`src/rtl/ifetch_pkg.sv`:
```
// Shared sizing and the fetch packet carried from fetch to decode.
package ifetch_pkg;
  localparam int XLEN     = 32;
  localparam int ADDR_LEN = 6;
  localparam int LINES    = 1 << ADDR_LEN;

  typedef struct packed {
    logic [XLEN-1:0] pc;
    logic [XLEN-1:0] instr;
  } fetch_packet_t;
endpackage

```
`src/rtl/ifetch_fifo.sv`:
```
// Two-entry output buffer of fetch packets; head is always entry 0, flush empties it.
module ifetch_fifo
  import ifetch_pkg::*;
(
  input  logic          clk,
  input  logic          rst,
  input  logic          push,
  input  logic          pop,
  input  logic          flush,
  input  fetch_packet_t din,
  output logic [1:0]    count,
  output fetch_packet_t head
);
  fetch_packet_t e0_q, e0_d, e1_q, e1_d;
  logic [1:0]    count_q, count_d;

  always_comb begin
    e0_d    = e0_q;
    e1_d    = e1_q;
    count_d = count_q;
    if (flush) begin
      count_d = 2'd0;
    end else begin
      case (count_q)
        2'd0: begin
          if (push) begin
            e0_d    = din;
            count_d = 2'd1;
          end
        end
        2'd1: begin
          if (push && pop) begin
            e0_d = din;
          end else if (push) begin
            e1_d    = din;
            count_d = 2'd2;
          end else if (pop) begin
            count_d = 2'd0;
          end
        end
        default: begin
          // A push into a full buffer cannot happen: the issue credit prevents it.
          if (pop) begin
            e0_d    = e1_q;
            count_d = 2'd1;
            if (push) begin
              e1_d    = din;
              count_d = 2'd2;
            end
          end
        end
      endcase
    end
  end

  always_ff @(posedge clk) begin
    if (rst) begin
      e0_q    <= '0;
      e1_q    <= '0;
      count_q <= 2'd0;
    end else begin
      e0_q    <= e0_d;
      e1_q    <= e1_d;
      count_q <= count_d;
    end
  end

  assign count = count_q;
  assign head  = e0_q;
endmodule

```
`src/rtl/ifetch.sv`:
```
// Instruction fetch: PC, RAM address issue with credit-based flow control, redirects,
// and a two-entry buffer toward decode.
module ifetch
  import ifetch_pkg::*;
#(
  parameter logic [XLEN-1:0] RESET_PC = '0
) (
  input  logic                clk,
  input  logic                rst,
  output logic [ADDR_LEN-1:0] imem_addr,
  input  logic [XLEN-1:0]     imem_data,
  input  logic                redirect_valid,
  input  logic [XLEN-1:0]     redirect_pc,
  output logic                out_valid,
  input  logic                out_ready,
  output logic [XLEN-1:0]     out_pc,
  output logic [XLEN-1:0]     out_instr
);
  localparam logic [XLEN-1:0] RESET_PC_ALIGNED = {RESET_PC[XLEN-1:2], 2'b00};

  logic [XLEN-1:0]     fetch_pc_q, fetch_pc_d;
  logic                inflight_q, inflight_d;
  logic [XLEN-1:0]     inflight_pc_q, inflight_pc_d;
  logic [ADDR_LEN-1:0] addr_q, addr_d;
  logic [XLEN-1:0]     target;
  logic [1:0]          fifo_count;
  logic [1:0]          credit_used;
  logic                pop, push, issue;
  fetch_packet_t       head, push_pkt;

  assign target = redirect_pc & ~XLEN'(3);
  assign pop    = out_valid & out_ready & ~redirect_valid;
  assign push   = inflight_q & ~redirect_valid;

  // Slots already claimed after this cycle: buffered plus returning, minus the one leaving.
  assign credit_used = fifo_count + {1'b0, inflight_q} - {1'b0, pop};
  assign issue       = (credit_used < 2'd2);

  always_comb begin
    fetch_pc_d    = fetch_pc_q;
    inflight_d    = 1'b0;
    inflight_pc_d = inflight_pc_q;
    addr_d        = addr_q;
    if (redirect_valid) begin
      addr_d        = target[ADDR_LEN+1:2];
      inflight_d    = 1'b1;
      inflight_pc_d = target;
      fetch_pc_d    = target + XLEN'(4);
    end else if (issue) begin
      addr_d        = fetch_pc_q[ADDR_LEN+1:2];
      inflight_d    = 1'b1;
      inflight_pc_d = fetch_pc_q;
      fetch_pc_d    = fetch_pc_q + XLEN'(4);
    end
  end

  assign imem_addr = addr_d;

  always_ff @(posedge clk) begin
    if (rst) begin
      fetch_pc_q    <= RESET_PC_ALIGNED;
      inflight_q    <= 1'b0;
      inflight_pc_q <= '0;
      addr_q        <= RESET_PC_ALIGNED[ADDR_LEN+1:2];
    end else begin
      fetch_pc_q    <= fetch_pc_d;
      inflight_q    <= inflight_d;
      inflight_pc_q <= inflight_pc_d;
      addr_q        <= addr_d;
    end
  end

  assign push_pkt.pc    = inflight_pc_q;
  assign push_pkt.instr = imem_data;

  ifetch_fifo u_fifo (
    .clk   (clk),
    .rst   (rst),
    .push  (push),
    .pop   (pop),
    .flush (redirect_valid),
    .din   (push_pkt),
    .count (fifo_count),
    .head  (head)
  );

  assign out_valid = (fifo_count != 2'd0);
  assign out_pc    = head.pc;
  assign out_instr = head.instr;
endmodule

```
`config.mk`:
```
export PLATFORM = ihp-sg13g2
export DESIGN_NAME = ifetch
export DESIGN_NICKNAME = d
export VERILOG_FILES = /design/src/rtl/ifetch_pkg.sv /design/src/rtl/ifetch_fifo.sv /design/src/rtl/ifetch.sv
export SDC_FILE = /design/constraint.sdc
export NUM_CORES = 1
export LEC_CHECK = 0
export BUFFER_PORTS_ARGS = -buffer_cell sg13g2_buf_2
export CAP_MARGIN = 20
export CORE_ASPECT_RATIO = 0.8
export CORE_MARGIN = 35
export CORE_UTILIZATION = 45
export DETAILED_ROUTE_END_ITERATION = 8
export GPL_ROUTABILITY_DRIVEN = 0
export PLACE_DENSITY = 0.69
export SLEW_MARGIN = 20
export SYNTH_ARGS = -nofsm -noshare
export SYNTH_HDL_FRONTEND = slang
export SYNTH_SLANG_ARGS = --single-unit
```
`constraint.sdc`:
```
create_clock -name clk -period 2.11 [get_ports clk]
set_clock_uncertainty 0.1 [all_clocks]
set_input_delay 0.211 -clock clk [delete_from_list [all_inputs] [get_ports clk]]
set_output_delay 0.211 -clock clk [all_outputs]
set_load 0.01 [all_outputs]
```
`ihp-sg13g2_excerpts/config.mk`:
```
# Some lines of ihp-sg13g2/config.mk
# The design's config.mk overrides what is set with ?=.
export DONT_USE_CELLS += \
sg13g2_lgcp_1 \
sg13g2_sighold \
sg13g2_slgcp_1 \
sg13g2_dfrbp_2
export IO_PLACER_V ?= Metal2
export IO_PLACER_H ?= Metal3
export MIN_ROUTING_LAYER    ?= Metal2
export MAX_ROUTING_LAYER    ?= Metal5
```
`ihp-sg13g2_excerpts/tech.lef`:
```
# Some lines of ihp-sg13g2/lef/sg13g2_tech.lef
LAYER Metal1
  TYPE ROUTING ;
  DIRECTION HORIZONTAL ;
  PITCH 0.42 ;
  WIDTH 0.16 ;
END Metal1
LAYER Metal2
  TYPE ROUTING ;
  DIRECTION VERTICAL ;
  PITCH 0.48 ;
  WIDTH 0.20 ;
END Metal2
LAYER Metal3
  TYPE ROUTING ;
  DIRECTION HORIZONTAL ;
  PITCH 0.42 ;
  WIDTH 0.20 ;
END Metal3
LAYER Metal4
  TYPE ROUTING ;
  DIRECTION VERTICAL ;
  PITCH 0.48 ;
  WIDTH 0.20 ;
END Metal4
LAYER Metal5
  TYPE ROUTING ;
  DIRECTION HORIZONTAL ;
  PITCH 0.42 ;
  WIDTH 0.20 ;
END Metal5
# Some lines of ihp-sg13g2/lef/sg13g2_stdcell.lef
SITE CoreSite
  CLASS CORE ;
  SIZE 0.48 BY 3.78 ;
END CoreSite
```
`ihp-sg13g2_excerpts/setRC.tcl`:
```
# Some lines of ihp-sg13g2/setRC.tcl
# kohm/um and pF/um, for estimates until the routed wires are extracted.
set_layer_rc -layer Metal2 -resistance 2.53519E-03 -capacitance 1.69121E-04
set_layer_rc -layer Metal3 -resistance 1.54329E-03 -capacitance 1.82832E-04
set_layer_rc -layer Metal4 -resistance 6.31424E-04 -capacitance 1.66454E-04
set_layer_rc -layer Metal5 -resistance 6.84051E-04 -capacitance 8.57431E-05
set_wire_rc -signal -resistance 2.07259E-03 -capacitance 1.73072E-04
set_wire_rc -clock -resistance 2.48603E-03 -capacitance 1.44812E-04
```
`ihp-sg13g2_excerpts/cells.lib`:
```
/* Excerpt of the cell library that the flow read, with its values unchanged. It holds, for a
   selection of cell families, the type with the most instances after synthesis of the first run. It
   also covers part of the worst setup path after synthesis of the first run. Some of that path's
   arcs have their delay table, in full. Everything else is left out. */
/* ihp-sg13g2/lib/sg13g2_stdcell_typ_1p20V_25C.lib */
library (sg13g2_stdcell_typ_1p20V_25C) {
  delay_model : table_lookup;
  capacitive_load_unit (1,pf);
  leakage_power_unit : "1pW";
  time_unit : "1ns";
  voltage_unit : "1V";
  nom_temperature : 25;
  nom_voltage : 1.2;
  operating_conditions (sg13g2_stdcell_typ_1p20V_25C) {
    process : 1;
    temperature : 25;
    voltage : 1.2;
  }
  lu_table_template (TIMING_DELAY_7x7ds1) {
    variable_1 : input_net_transition;
    variable_2 : total_output_net_capacitance;
  }
  cell (sg13g2_a21oi_1) {
    area : 9.072;
    cell_leakage_power : 114.477;
    pin (Y) {
      direction : "output";
      function : "!((A1*A2)+B1)";
      max_capacitance : 0.3;
    }
    pin (A1) {
      direction : "input";
      capacitance : 0.00301392;
    }
    pin (A2) {
      direction : "input";
      capacitance : 0.00304949;
    }
    pin (B1) {
      direction : "input";
      capacitance : 0.00287829;
    }
  }
  cell (sg13g2_buf_4) {
    area : 14.5152;
    pin (X) {
      direction : "output";
      function : "A";
      max_capacitance : 1.2;
      timing () {
        related_pin : "A";
        timing_sense : positive_unate;
        timing_type : combinational;
        cell_fall (TIMING_DELAY_7x7ds1) {
          index_1 ("0.0186, 0.0966, 0.174, 0.3294, 0.6408, 1.263, 2.5074");
          index_2 ("0.001, 0.0936, 0.156, 0.2592, 0.432, 0.72, 1.2");
          values ( \
            "0.0624446, 0.126646, 0.162059, 0.219971, 0.3164, 0.47678, 0.744084", \
            "0.0998451, 0.165055, 0.200625, 0.258456, 0.354944, 0.515315, 0.782426", \
            "0.124525, 0.191821, 0.227359, 0.285247, 0.381483, 0.541902, 0.809068", \
            "0.159644, 0.231784, 0.267445, 0.325087, 0.421314, 0.581694, 0.848629", \
            "0.206049, 0.287523, 0.324136, 0.381138, 0.476863, 0.636349, 0.903047", \
            "0.260422, 0.356317, 0.393672, 0.451581, 0.546171, 0.704788, 0.970741", \
            "0.316414, 0.433542, 0.476436, 0.536923, 0.632485, 0.792146, 1.05667" \
          );
        }
      }
    }
    pin (A) {
      direction : "input";
      capacitance : 0.00370215;
    }
  }
  cell (sg13g2_dfrbpq_1) {
    area : 48.9888;
    cell_leakage_power : 510.516;
    pin (Q) {
      direction : "output";
      function : "IQ";
      max_capacitance : 0.3;
    }
    pin (CLK) {
      direction : "input";
      capacitance : 0.00276968;
    }
    pin (D) {
      direction : "input";
      capacitance : 0.00141962;
    }
    pin (RESET_B) {
      direction : "input";
      capacitance : 0.00508666;
    }
    ff (IQ,IQN) {
      clear : "RESET_B'";
      clocked_on : "CLK";
      next_state : "D";
    }
  }
  cell (sg13g2_nand2_1) {
    area : 7.2576;
    cell_leakage_power : 81.2456;
    pin (Y) {
      direction : "output";
      function : "!(A*B)";
      max_capacitance : 0.3;
    }
    pin (A) {
      direction : "input";
      capacitance : 0.00288593;
    }
    pin (B) {
      direction : "input";
      capacitance : 0.00297812;
    }
  }
  cell (sg13g2_nand3_1) {
    area : 9.072;
    pin (Y) {
      direction : "output";
      function : "!(A*B*C)";
      max_capacitance : 0.3;
      timing () {
        related_pin : "B";
        timing_sense : negative_unate;
        timing_type : combinational;
        cell_fall (TIMING_DELAY_7x7ds1) {
          index_1 ("0.0186, 0.0966, 0.174, 0.3294, 0.6408, 1.263, 2.5074");
          index_2 ("0.001, 0.0234, 0.039, 0.0648, 0.108, 0.18, 0.3");
          values ( \
            "0.0533148, 0.188643, 0.281644, 0.435409, 0.692412, 1.12095, 1.83511", \
            "0.0793009, 0.223065, 0.316535, 0.470481, 0.727995, 1.15692, 1.87092", \
            "0.0964369, 0.254611, 0.349713, 0.504202, 0.761771, 1.19054, 1.9057", \
            "0.119542, 0.308527, 0.411013, 0.569884, 0.82877, 1.25777, 1.97299", \
            "0.151558, 0.395689, 0.514605, 0.689952, 0.960926, 1.39386, 2.10871", \
            "0.19783, 0.52577, 0.675432, 0.886294, 1.19177, 1.65365, 2.38264", \
            "0.268195, 0.709684, 0.911292, 1.18024, 1.55747, 2.09096, 2.88425" \
          );
        }
      }
    }
    pin (A) {
      direction : "input";
      capacitance : 0.00287977;
    }
    pin (B) {
      direction : "input";
      capacitance : 0.00300949;
    }
    pin (C) {
      direction : "input";
      capacitance : 0.00297917;
    }
  }
}
```
Use of the excerpt's cells after synthesis of the first run

Instances and area:

| cell type        | number | area (µm²) |
|---|---|---|
| nand2_1          | 237    | 1720.1 |
| dfrbpq_1         | 193    | 9454.8 |
| a21oi_1          | 155    | 1406.2 |
| nand3_1          | 25     | 226.8 |
| buf_4            | 2      | 29.0 |
| other types (31) | 626    | 6152.2 |
| total            | 1238   | 18989.1 |

Cell delays on the worst setup path before layout of the first run

OpenSTA, ideal clock, no wires.

Path type: input-to-reg
Input arrival: 0.2110 ns

Arcs:

| cell type | arc     | edges        | input slew (ns) | load (pF) | arc delay (ns) |
|---|---|---|---|---|---|
| buf_16    | A -> X  | rise -> rise | 0.0000          | 0.0448    | 0.0556 |
| buf_16    | A -> X  | rise -> rise | 0.0242          | 0.0287    | 0.0642 |
| nand4_1   | A -> Y  | rise -> fall | 0.0214          | 0.0031    | 0.0750 |
| o21ai_1   | B1 -> Y | fall -> rise | 0.0734          | 0.0087    | 0.0744 |
| buf_8     | A -> X  | rise -> rise | 0.1231          | 0.0295    | 0.1136 |
| nand3_1   | B -> Y  | rise -> fall | 0.0328          | 0.0149    | 0.1432 |
| buf_4     | A -> X  | fall -> fall | 0.1488          | 0.0366    | 0.1421 |
| nor4_1    | B -> Y  | fall -> rise | 0.0464          | 0.0051    | 0.1688 |
| mux2_1    | S -> X  | rise -> fall | 0.1549          | 0.0030    | 0.1939 |
| nor4_1    | B -> Y  | fall -> rise | 0.0354          | 0.0014    | 0.1213 |

Data arrival time: 1.3632 ns
Required time: 1.8716 ns
Setup slack: 0.5085 ns

==> results of run 1 <==
## Yosys cell counts, types with 3 or more instances
cell / instances / area, sq um
sg13g2_a21oi_1: 155 / 1410
sg13g2_xnor2_1: 9 / 131
sg13g2_mux2_1: 29 / 526
sg13g2_nand4_1: 10 / 109
sg13g2_a21o_1: 12 / 152
sg13g2_nor2_1: 112 / 813
sg13g2_a221oi_1: 13 / 189
sg13g2_and4_1: 4 / 58.1
sg13g2_dfrbpq_1: 193 / 9450
sg13g2_or3_1: 8 / 102
sg13g2_a22oi_1: 12 / 130
sg13g2_xor2_1: 8 / 116
sg13g2_nor2b_1: 3 / 27.2
sg13g2_nand2b_1: 13 / 118
sg13g2_buf_2: 25 / 227
sg13g2_nand3b_1: 21 / 267
sg13g2_o21ai_1: 94 / 853
sg13g2_nor4_1: 8 / 87.1
sg13g2_inv_1: 25 / 136
sg13g2_nor3_1: 37 / 336
sg13g2_buf_1: 79 / 573
sg13g2_nand3_1: 25 / 227
sg13g2_nor4_2: 5 / 109
sg13g2_buf_16: 3 / 136
sg13g2_and2_1: 72 / 653
sg13g2_and3_1: 12 / 152
sg13g2_or2_1: 3 / 27.2
sg13g2_nand2_1: 237 / 1720
## worst max-delay path, delay by kind of cell, from the launching register on
kind / cells / cell delay, ns
simple gates: 2 / 0.27
compound gates: 4 / 0.60
flops: 1 / 0.20
buf+inv: 1 / 0.12
## cells by family after synthesis
family | after synthesis | share of synthesized area, %
multiplexers | 29 | 2.77
other | 2 | 0.0764
XOR/XNOR | 17 | 1.30
AND/OR/NAND/NOR | 575 | 25.7
AO/OA/AOI/OAI | 287 | 14.5
buffers and inverters | 135 | 5.92
flip-flops | 193 | 49.8
## cell type report
cell class | instances | area (sq um) | share of cell area (%)
Clock buffer | 49 | 1500 | 6.21
Clock inverter | 1 | 5.44 | 0.0225
Inverter | 25 | 136 | 0.562
Multi-Input combinational cell | 908 | 8400 | 34.7
Sequential cell | 193 | 9450 | 39.0
Tie cell | 195 | 1420 | 5.84
Timing Repair Buffer | 349 | 3310 | 13.7
## power by group through the flow
stage                     logic [mW]  registers (mW)  clock network (mW)
after global placement         0.622            5.26                   0
after CTS                      0.689            5.22                3.43
final                          0.688            5.22                3.39
after global routing           0.768            5.24                3.58
after floorplan                0.379            5.26                   0
after detailed placement       0.629            5.27                   0
## through the flow
| stage | hold WS, ns | instances | power [mW] | cell area, sq um | util, % |
|---|---|---|---|---|---|
| 2_1_floorplan | 0.175 | 1431 | 5.64 | 20400 | - |
| 3_3_place_gp | 0.182 | 1620 | 5.89 | 21900 | 53.8 |
| 4_1_cts | 0.0171 | 1719 | 9.35 | 24200 | 59.4 |
| 5_1_grt | 0.0103 | 1720 | 9.59 | 24200 | 59.4 |
| 3_5_place_dp | 0.188 | 1621 | 5.90 | 21900 | 53.8 |
| 6_report | 0.0192 | 1720 | 9.30 | 24200 | 59.4 |
## path summary, 6_finish.rpt
kind / to / slack [ns]
worst max-delay path: imem_addr[5] / 0.25
worst min-delay path: inflight_pc_q[15] / 0.02
worst max register to register: u_fifo.e1_q[6] / 0.40
worst min register to register: u_fifo.e1_q[44] / 0.19
## metal layers
layer   global-route usage, %  wire length, microns  share of wire, %
Metal5                      0                     4            0.0095
Metal4                 0.0716                   690               1.6
Metal3                   12.0                 19200                46
Metal2                   16.9                 22200                53
## flip-flops by register name, summed over array words and instances, names as in the netlist
name and count:
u_fifo.e1_q 62, u_fifo.head 62, fetch_pc_q 30, inflight_pc_q 30, addr_q 6, u_fifo.count 2
inflight_q 1
## what timing repair did
action / CTS / global route
endpoints found under the setup margin: 0 / 6
endpoints found under the hold margin: 54 / 0
setup buffers: 0 / 1
hold buffers: 48 / 0
==> impl_summary.log, run 1 <==
INFO  metric critical_path_launch_point_type = flop
INFO  metric hpwlAfterDp = 33200 microns
INFO  metric boundaryPins = 139
INFO  metric route.final.wire_length = 42100 microns
INFO  metric numCtsBuffers = 49
INFO  metric die_height = 254 microns
INFO  metric worst_setup_path_startpoint = inflight_q
INFO  metric vdd_ir_drop_max = 5.54 mV
INFO  metric drv_fanout = 1
INFO  metric synth-seq-area-share = 49.8%
INFO  metric syn2layout_area_growth = 27.5%
INFO  metric detail_route.vias_per_cell = 5.52
INFO  metric grt_antenna_before_repair = 0
INFO  metric outcome = finished with violations
INFO  metric slew_headroom = 85.3%
INFO  metric crit_chain = nand2b_1 -> o21ai_1 -> and2_1 -> a21o_1 -> a21oi_1 -> a22oi_1 -> buf_2
INFO  metric worst_pin_slew = 0.370 ns
INFO  metric post_place_setup_slack = 0.149 ns
INFO  metric antenna_diode_instance_count = 0
INFO  metric finalWorstPathRequiredPeriod = 1.86 ns
INFO  metric seq_power_share = 56.2%
INFO  metric tns_setup = 0 ns
INFO  metric maxClockFrequency = 0.537 GHz
INFO  metric clk_path_buf_depth = 3
INFO  metric p_clk_share = 36.4%
INFO  metric dr_total_vias = 9490
INFO  metric die_extent_in_x = 300 microns
INFO  metric timing.max_cap.violations = 0
INFO  metric syn-mean-instance-area = 15.3 sq um
INFO  metric synth_cell_types = 36
INFO  metric route.detailed.wl_per_inst = 24.5 microns
INFO  metric pwr-share-comb = 7.4%
INFO  metric power.internal = 7.70 mW
INFO  metric synth_flop_cell = sg13g2_dfrbpq_1
INFO  metric fp.coreArea = 40800 sq um
INFO  metric synth_warnings = 1
INFO  metric pwr_density_cell = 384 nW/um^2
INFO  metric layout.filler_cells = 2191
INFO  metric drt_iter0_markers = 407
INFO  metric cp_data_required_time = 1.80 ns
INFO  metric finalSetupViolations = 0
INFO  metric netlist_instances = 1238
INFO  metric hold_removal_path_class = primary input to flop
INFO  metric mostFrequentLayoutCells = 237 x sg13g2_nand2_1, 193 x sg13g2_dfrbpq_1, 193 x sg13g2_tiehi, 155 x sg13g2_a21oi_1, 151 x sg13g2_buf_1
INFO  metric std_cell_rows = 47
INFO  metric worstSkewPairLatency = 0.38 ns
INFO  metric switchingPower = 1.60 mW
INFO  metric fin_ws = 0.247 ns
INFO  metric clk_pin_slew_worst_paths = 0.03 ns
INFO  metric final-hold-violation-count = 0
INFO  metric cp_data_arrival_time = 1.55 ns
INFO  metric post_route_cells_drive_above_1_share = 12.1%
INFO  metric leading_cell_type_in_the_layout_fill_and_taps_excluded = sg13g2_nand2_1
INFO  metric grt_remaining_overflow = 0
INFO  metric hold_path_startpoint = redirect_pc[15]
INFO  metric violations = max-fanout violations
INFO  metric initial_core_util = 46.6%
INFO  metric fin_crit_sh = 88.3%
INFO  metric vias_in_the_first_global_route = 9907
INFO  metric final_max_slew_viol_count = 0
INFO  metric leakagePower = 1170 nW
INFO  metric syn_area = 19000 sq um
INFO  metric cts.repair.resized = 0
INFO  metric root_buffer = sg13g2_buf_8
INFO  metric clock_sink_count = 193
INFO  metric timing.hold.worst_path_depth = 3
INFO  metric post-route-drc-count = 0
INFO  metric finish.net_count = 1789
INFO  metric timing.setup.critical_path_class = flop to output pin
INFO  metric sw_frac_of_total = 17.2%
INFO  metric drt-pass1-iter-count = 6
INFO  metric worst_setup_path_end_kind = output pin
INFO  metric grt_setup_unrepaired = no
INFO  metric synth_seq_cells = 193
INFO  metric num_tap_cells = 0
INFO  metric cts_tree = done
INFO  metric largest_net_degree_at_the_start_of_global_routing = 17
INFO  metric worst_r2r_path_depth = 9
INFO  metric wire_length_of_the_first_global_routing_pass = 65100 microns
INFO  metric ant_nets = 0
INFO  metric timing.rr.start = u_fifo.count[1]
INFO  metric track_usage = 7.14%
INFO  metric cp_slowest_cell = sg13g2_dfrbpq_1
INFO  metric die_footprint = 76000 sq um
INFO  metric h-tree-depth = 5
INFO  metric path_max_fanout = 8
INFO  metric cp_slowest_stage_delay = 0.20 ns
INFO  metric place.port_buffers = 134
No activity file was read; power rests on OpenSTA's default activity.
==> inputs of run 2 (changes only) <==
--- a/config.mk
+++ b/config.mk
@@ -9,10 +9,10 @@
 export CAP_MARGIN = 20
 export CORE_ASPECT_RATIO = 0.8
 export CORE_MARGIN = 35
-export CORE_UTILIZATION = 45
+export CORE_UTILIZATION = 59
 export DETAILED_ROUTE_END_ITERATION = 8
 export GPL_ROUTABILITY_DRIVEN = 0
-export PLACE_DENSITY = 0.69
+export PLACE_DENSITY = 0.86
 export SLEW_MARGIN = 20
 export SYNTH_ARGS = -nofsm -noshare
 export SYNTH_HDL_FRONTEND = slang
==> impl_summary.log, run 2 (synthesis gave the netlist of run 1 again) <==
INFO  metric final-hold-violation-count = 0 (unchanged)
INFO  metric clock_sink_count = 193 (unchanged)
INFO  metric num_tap_cells = 0 (unchanged)
INFO  metric post-route-drc-count = 0 (unchanged)
INFO  metric finish.net_count = 1784 (-0.28%)
INFO  metric clk_pin_slew_worst_paths = 0.03 ns (about the same)
INFO  metric hold_removal_path_class = primary input to flop
INFO  metric place.port_buffers = 134 (unchanged)
INFO  metric crit_path_depth = 7 (unchanged)
INFO  metric largest_net_degree_at_the_start_of_global_routing = 17 (unchanged)
INFO  metric grt_remaining_overflow = 0 (unchanged)
INFO  metric crit_path_end = imem_addr[5]
INFO  metric layout.cells.non_filler = 1715 (-0.29%)
INFO  metric mostFrequentLayoutCells = 237 x sg13g2_nand2_1, 193 x sg13g2_dfrbpq_1, 193 x sg13g2_tiehi, 155 x sg13g2_a21oi_1, 151 x sg13g2_buf_2
INFO  metric antenna_diode_instance_count = 0 (unchanged)
INFO  metric worst_setup_path_startpoint = u_fifo.count[1]
INFO  metric timing.rr.start = u_fifo.count[1]
INFO  metric timing.max_cap.violations = 0 (unchanged)
INFO  metric maxClockFrequency = 0.512 GHz (-4.7%)
INFO  metric wire_length_of_the_first_global_routing_pass = 67500 microns (+3.8%)
INFO  metric detail_route.vias_per_cell = 5.86 (+6.2%)
INFO  metric final_max_slew_viol_count = 0 (unchanged)
INFO  metric die_height = 230 microns (-9.2%)
INFO  metric worst_pin_slew = 0.382 ns (+0.0129 ns)
INFO  metric place_inst = 1617 (-0.25%)
INFO  metric critical_path_launch_point_type = flop
INFO  metric fin_crit_sh = 92.6% (+4.3 points)
INFO  metric grt_antenna_before_repair = 0 (unchanged)
INFO  metric layout.filler_cells = 1292 (-41%)
INFO  metric finalSetupViolations = 0 (unchanged)
INFO  metric cts_tree = done
INFO  metric cp_data_arrival_time = 1.64 ns (+0.09 ns)
INFO  metric outcome = finished with violations
INFO  metric clk_path_buf_depth = 3 (unchanged)
INFO  metric cts.repair.resized = 0 (unchanged)
INFO  metric worst_r2r_path_depth = 9 (unchanged)
INFO  metric slew_headroom = 84.7% (-0.51 points)
INFO  metric leading_cell_type_in_the_layout_fill_and_taps_excluded = sg13g2_nand2_1
INFO  metric tns_setup = 0 ns (unchanged)
INFO  metric path_max_fanout = 8 (unchanged)
INFO  metric gate_family_responsible_for_the_most_delay_along_the_worst_path = buffers and inverters
INFO  metric violations = max-fanout violations
INFO  metric ant_nets = 0 (unchanged)
INFO  metric vias_in_the_first_global_route = 9841 (-0.67%)
INFO  metric worstPathBufferInverterCount = 3 (+2)
INFO  metric die_extent_in_x = 271 microns (-9.7%)
INFO  metric drv_fanout = 1 (unchanged)
INFO  metric ff2ff_setup_slack = 0.33 ns (-0.07 ns)
INFO  metric leakagePower = 586 nW (-50%)
INFO  metric crit_chain = inv_1 -> a21o_1 -> a22oi_1 -> buf_1 -> nand2_1 -> a22oi_1 -> buf_2
INFO  metric root_buffer = sg13g2_buf_8
INFO  metric cp_data_required_time = 1.80 ns (about the same)
INFO  metric h-tree-depth = 5 (unchanged)
INFO  metric worstSkewPairLatency = 0.37 ns (about the same)
INFO  metric drt_iter0_markers = 687 (+69%)
INFO  metric post_route_cells_drive_above_1_share = 12.5% (+0.39 points)
INFO  metric cp_slowest_cell = sg13g2_dfrbpq_1
INFO  metric boundaryPins = 139 (unchanged)
INFO  metric fp.coreArea = 31000 sq um (-24%)
INFO  metric die_footprint = 62400 sq um (-18%)
INFO  metric cp_slowest_stage_delay = 0.25 ns (+0.05 ns)
INFO  metric drt-pass1-iter-count = 5 (-1)
INFO  metric timing.setup.critical_path_class = flop to output pin
INFO  metric finalWorstPathRequiredPeriod = 1.95 ns (+0.0917 ns)
INFO  metric route.final.wire_length = 43600 microns (+3.6%)
INFO  metric rr_endpoint = u_fifo.e1_q[62]
INFO  metric syn2layout_area_growth = 27.2%
INFO  metric dr_total_vias = 10045 (+5.8%)
INFO  metric hold_path_startpoint = redirect_pc[6]
INFO  metric post_layout_total_power = 9.32 mW (+0.21%)
INFO  metric hpwlAfterDp = 32900 microns (-0.90%)
INFO  metric critical_path.most_common_cell = sg13g2_a22oi_1
INFO  metric grt_setup_unrepaired = no
INFO  metric finish.utilization = 77.9% (+18 points)
INFO  metric worst_setup_path_end_kind = output pin
INFO  metric track_usage = 8.97% (+1.8 points)
INFO  metric vdd_ir_drop_max = 11.3 mV (+100%)
INFO  metric std_cell_rows = 41 (-13%)
INFO  metric initial_core_util = 61.2% (+15 points)
INFO  metric pwr_density_cell = 386 nW/um^2 (+0.45%)
INFO  metric route.detailed.wl_per_inst = 25.4 microns (+3.9%)
INFO  metric numCtsBuffers = 49 (unchanged)
## run 2: cell count changes in the layout (fill, tap and decap cells not counted), sizes merged
cell,before,now
buf,350,347
dlygate4sd3,48,46
## run 2: cell type report
class,count,area [sq um],share of cell area [%]
Clock buffer,49,1500,6.23
Clock inverter,1,5.44,0.0225
Inverter,25,136,0.563
Multi-Input combinational cell,908,8400,34.7
Sequential cell,193,9450,39.1
Tie cell,195,1420,5.86
Timing Repair Buffer,344,3250,13.5
## run 2: what timing repair did
action,CTS,global route
setup endpoints to repair,0,6
setup buffers,0,2
endpoints found under the hold margin,52,0
hold buffers,46,0
## run 2: routing by layer
metal	vias to the layer above	routed length (microns)	track usage [%]
Metal5	-	35	0
Metal3	402	18200	13.6
Metal4	5	2320	0.334
Metal1	5091	-	-
Metal2	4547	23000	22.8
## run 2: worst min path at each step
stage | endpoint | depth (start not counted)
4_1_cts | inflight_pc_q[6] | 3
3_5_place_dp | u_fifo.e1_q[47] | 2
5_1_grt | fetch_pc_q[6] | 4
3_3_place_gp | u_fifo.e1_q[44] | 2
2_1_floorplan | fetch_pc_q[13] | 2
6_report | inflight_pc_q[6] | 3
## run 2: stage by stage
stage | hold slack (ns) | area [sq um] | worst slack [ns]
after floorplan | 0.175 | 20400 | 0.509
after global placement | 0.183 | 21900 | 0.234
after detailed placement | 0.188 | 21900 | 0.157
after CTS | 0.00351 | 24100 | 0.0163
after global routing | 0.0261 | 24200 | 0.0108
final | 0.0366 | 24200 | 0.155
## run 2: worst min-delay path, stage by stage
cell	delay, ns
sg13g2_buf_2	0.09
sg13g2_inv_1	0.08
sg13g2_a221oi_1	0.09
## run 2: power by group
group	switching (mW)	internal [mW]	total (mW)
logic	0.398	0.304	0.703
registers	0.0779	5.15	5.23
clock network	1.14	2.25	3.39
total	1.61	7.71	9.32
==> inputs of run 3 (changes only) <==
==> constraint.sdc (replaced) <==
create_clock -name clk -period 2.08 [get_ports clk]
set_clock_uncertainty 0.1 [all_clocks]
set_input_delay 0.208 -clock clk [delete_from_list [all_inputs] [get_ports clk]]
set_output_delay 0.208 -clock clk [all_outputs]
set_load 0.01 [all_outputs]
==> impl_summary.log, run 3 (synthesis gave the netlist of run 1 again) <==
INFO  metric outcome = finished with violations
INFO  metric violations = max-fanout violations
INFO  metric vias_in_the_first_global_route = 9938 (+0.99%)
INFO  metric grt_setup_unrepaired = no
INFO  metric antenna_diode_instance_count = 0 (unchanged)
INFO  metric hpwlAfterDp = 33400 microns (+1.5%)
INFO  metric clk_path_buf_depth = 3 (unchanged)
INFO  metric finalSetupViolations = 0 (unchanged)
INFO  metric mostFrequentLayoutCells = 237 x sg13g2_nand2_1, 193 x sg13g2_dfrbpq_1, 193 x sg13g2_tiehi, 155 x sg13g2_a21oi_1, 146 x sg13g2_buf_2
INFO  metric place_inst = 1615 (-0.12%)
INFO  metric timing.setup.critical_path_class = flop to output pin
INFO  metric num_tap_cells = 0 (unchanged)
INFO  metric final_design_area_no_fill = 24200 sq um (about the same)
INFO  metric path_max_fanout = 7 (-1)
INFO  metric timing.hold.worst_path_depth = 3 (unchanged)
INFO  metric post_layout_total_power = 9.43 mW (+1.2%)
INFO  metric leading_cell_type_in_the_layout_fill_and_taps_excluded = sg13g2_nand2_1
INFO  metric drv_fanout = 1 (unchanged)
INFO  metric endpoint_of_the_worst_hold_path = inflight_pc_q[7]
INFO  metric cts_tree = done
INFO  metric worst_r2r_path_depth = 11 (+2)
INFO  metric initial_core_util = 61.2% (unchanged)
INFO  metric dr_total_vias = 9988 (-0.57%)
INFO  metric cp_data_required_time = 1.77 ns (-0.03 ns)
INFO  metric cp_data_arrival_time = 1.59 ns (-0.05 ns)
INFO  metric timing.rr.start = u_fifo.count[1]
INFO  metric numCtsBuffers = 49 (unchanged)
INFO  metric h-tree-depth = 5 (unchanged)
INFO  metric std_cell_rows = 41 (unchanged)
INFO  metric die_footprint = 62400 sq um (unchanged)
INFO  metric fp.coreArea = 31000 sq um (unchanged)
INFO  metric ant_nets = 0 (unchanged)
INFO  metric finalWorstPathRequiredPeriod = 1.90 ns
INFO  metric tns_setup = 0 ns (unchanged)
INFO  metric finish.net_count = 1784 (unchanged)
INFO  metric critical_path_launch_point_type = flop
INFO  metric track_usage = 9.00% (+0.036 points)
INFO  metric boundaryPins = 139 (unchanged)
INFO  metric place.port_buffers = 134 (unchanged)
INFO  metric grt_remaining_overflow = 0 (unchanged)
INFO  metric dr_wl_metal4 = 2300 microns (-0.82%)
INFO  metric worst_pin_slew = 0.359 ns (-0.0239 ns)
INFO  metric rr_endpoint = u_fifo.head[60]
INFO  metric clock_sink_count = 193 (unchanged)
INFO  metric hold_removal_path_class = primary input to flop
INFO  metric post-route-drc-count = 0 (unchanged)
INFO  metric worstSkewPairLatency = 0.38 ns (about the same)
INFO  metric post_route_cells_drive_above_1_share = 12.2% (-0.29 points)
INFO  metric dr.max_layer_used = Metal4
INFO  metric hold_path_startpoint = redirect_pc[7]
INFO  metric leakagePower = 589 nW (+0.39%)
INFO  metric layout.filler_cells = 1282 (-0.77%)
INFO  metric die_extent_in_x = 271 microns (unchanged)
INFO  metric clk_pin_slew_worst_paths = 0.03 ns (about the same)
INFO  metric grt_antenna_before_repair = 0 (unchanged)
INFO  metric ff2ff_setup_slack = 0.20 ns (-0.13 ns)
INFO  metric detail_route.vias_per_cell = 5.82 (-0.57%)
INFO  metric pwr_density_cell = 390 nW/um^2 (+1.1%)
INFO  metric layout.cells.non_filler = 1715 (unchanged)
INFO  metric fin_crit_sh = 91.3%
INFO  metric dr_wl_metal3 = 18300 microns (+0.40%)
INFO  metric maxClockFrequency = 0.526 GHz
INFO  metric route.detailed.wl_per_inst = 25.3 microns (-0.33%)
INFO  metric post_dp_cell_area = 21900 sq um (about the same)
INFO  metric detail_route.wirelength.metal2 = 22800 microns (-0.71%)
INFO  metric finish.utilization = 77.9% (about the same)
INFO  metric final_max_slew_viol_count = 0 (unchanged)
INFO  metric vdd_ir_drop_max = 8.30 mV (-27%)
INFO  metric slew_headroom = 85.7% (+0.95 points)
INFO  metric final-hold-violation-count = 0 (unchanged)
INFO  metric drt_iter0_markers = 692 (+0.73%)
INFO  metric syn2layout_area_growth = 27.3% (about the same)
INFO  metric drt-pass1-iter-count = 5 (unchanged)
INFO  metric root_buffer = sg13g2_buf_8
INFO  metric die_height = 230 microns (unchanged)
INFO  metric timing.max_cap.violations = 0 (unchanged)
INFO  metric wire_length_of_the_first_global_routing_pass = 67800 microns (+0.42%)
INFO  metric route.final.wire_length = 43400 microns (-0.33%)
INFO  metric worst_setup_path_end_kind = output pin
INFO  metric largest_net_degree_at_the_start_of_global_routing = 17 (unchanged)
run 3: how the worst max path moves through the flow:
stage	slack, ns	startpoint	endpoint
CTS	0.09	inflight_q	imem_addr[5]
global placement	0.17	redirect_valid	fetch_pc_q[31]
global route	0.02	inflight_q	imem_addr[1]
finish	0.18	inflight_q	imem_addr[5]
floorplan	0.48	redirect_valid	fetch_pc_q[18]
detailed placement	0.12	redirect_valid	fetch_pc_q[31]
run 3: area by class of cell:
class	instances	area (sq um)	share of cell area (%)
Inverter	25	136	0.563
Clock buffer	49	1500	6.22
Tie cell	195	1420	5.85
Timing Repair Buffer	344	3270	13.5
Sequential cell	193	9450	39.1
Multi-Input combinational cell	908	8400	34.7
Clock inverter	1	5.44	0.0225
run 3: metal layers:
metal   vias to the layer above  global-route usage [%]
Metal5                        -                       0
Metal2                     4485                    22.9
Metal3                      394                    13.8
Metal4                        0                   0.194
Metal1                     5109                       -
run 3: through the flow:
stage | worst slack (ns) | hold slack, ns
after floorplan | 0.482 | 0.175
after global placement | 0.169 | 0.182
after detailed placement | 0.119 | 0.189
after CTS | 0.0919 | 0.00892
after global routing | 0.0204 | 0.00978
final | 0.181 | 0.0400
run 3: repair_timing:
item,in CTS,in global routing
gates resized for setup,0,1
setup buffers,0,2
hold buffers,48,0
endpoints found under the setup margin,0,5
hold endpoints to repair,55,0
run 3: critical path: stages, from the launching register on:
cell and delay, ns:
sg13g2_dfrbpq_1 0.21, sg13g2_nand2b_1 0.13, sg13g2_o21ai_1 0.09, sg13g2_a22oi_1 0.17, sg13g2_buf_2 0.14, sg13g2_buf_1 0.16
sg13g2_nand2_1 0.12, sg13g2_a22oi_1 0.09, sg13g2_buf_2 0.11
run 3: power by group:
part | switching [mW] | total, mW | internal (mW)
Clock | 1.13 | 3.42 | 2.28
Sequential | 0.0781 | 5.30 | 5.22
Combinational | 0.403 | 0.711 | 0.308
Total | 1.62 | 9.43 | 7.82
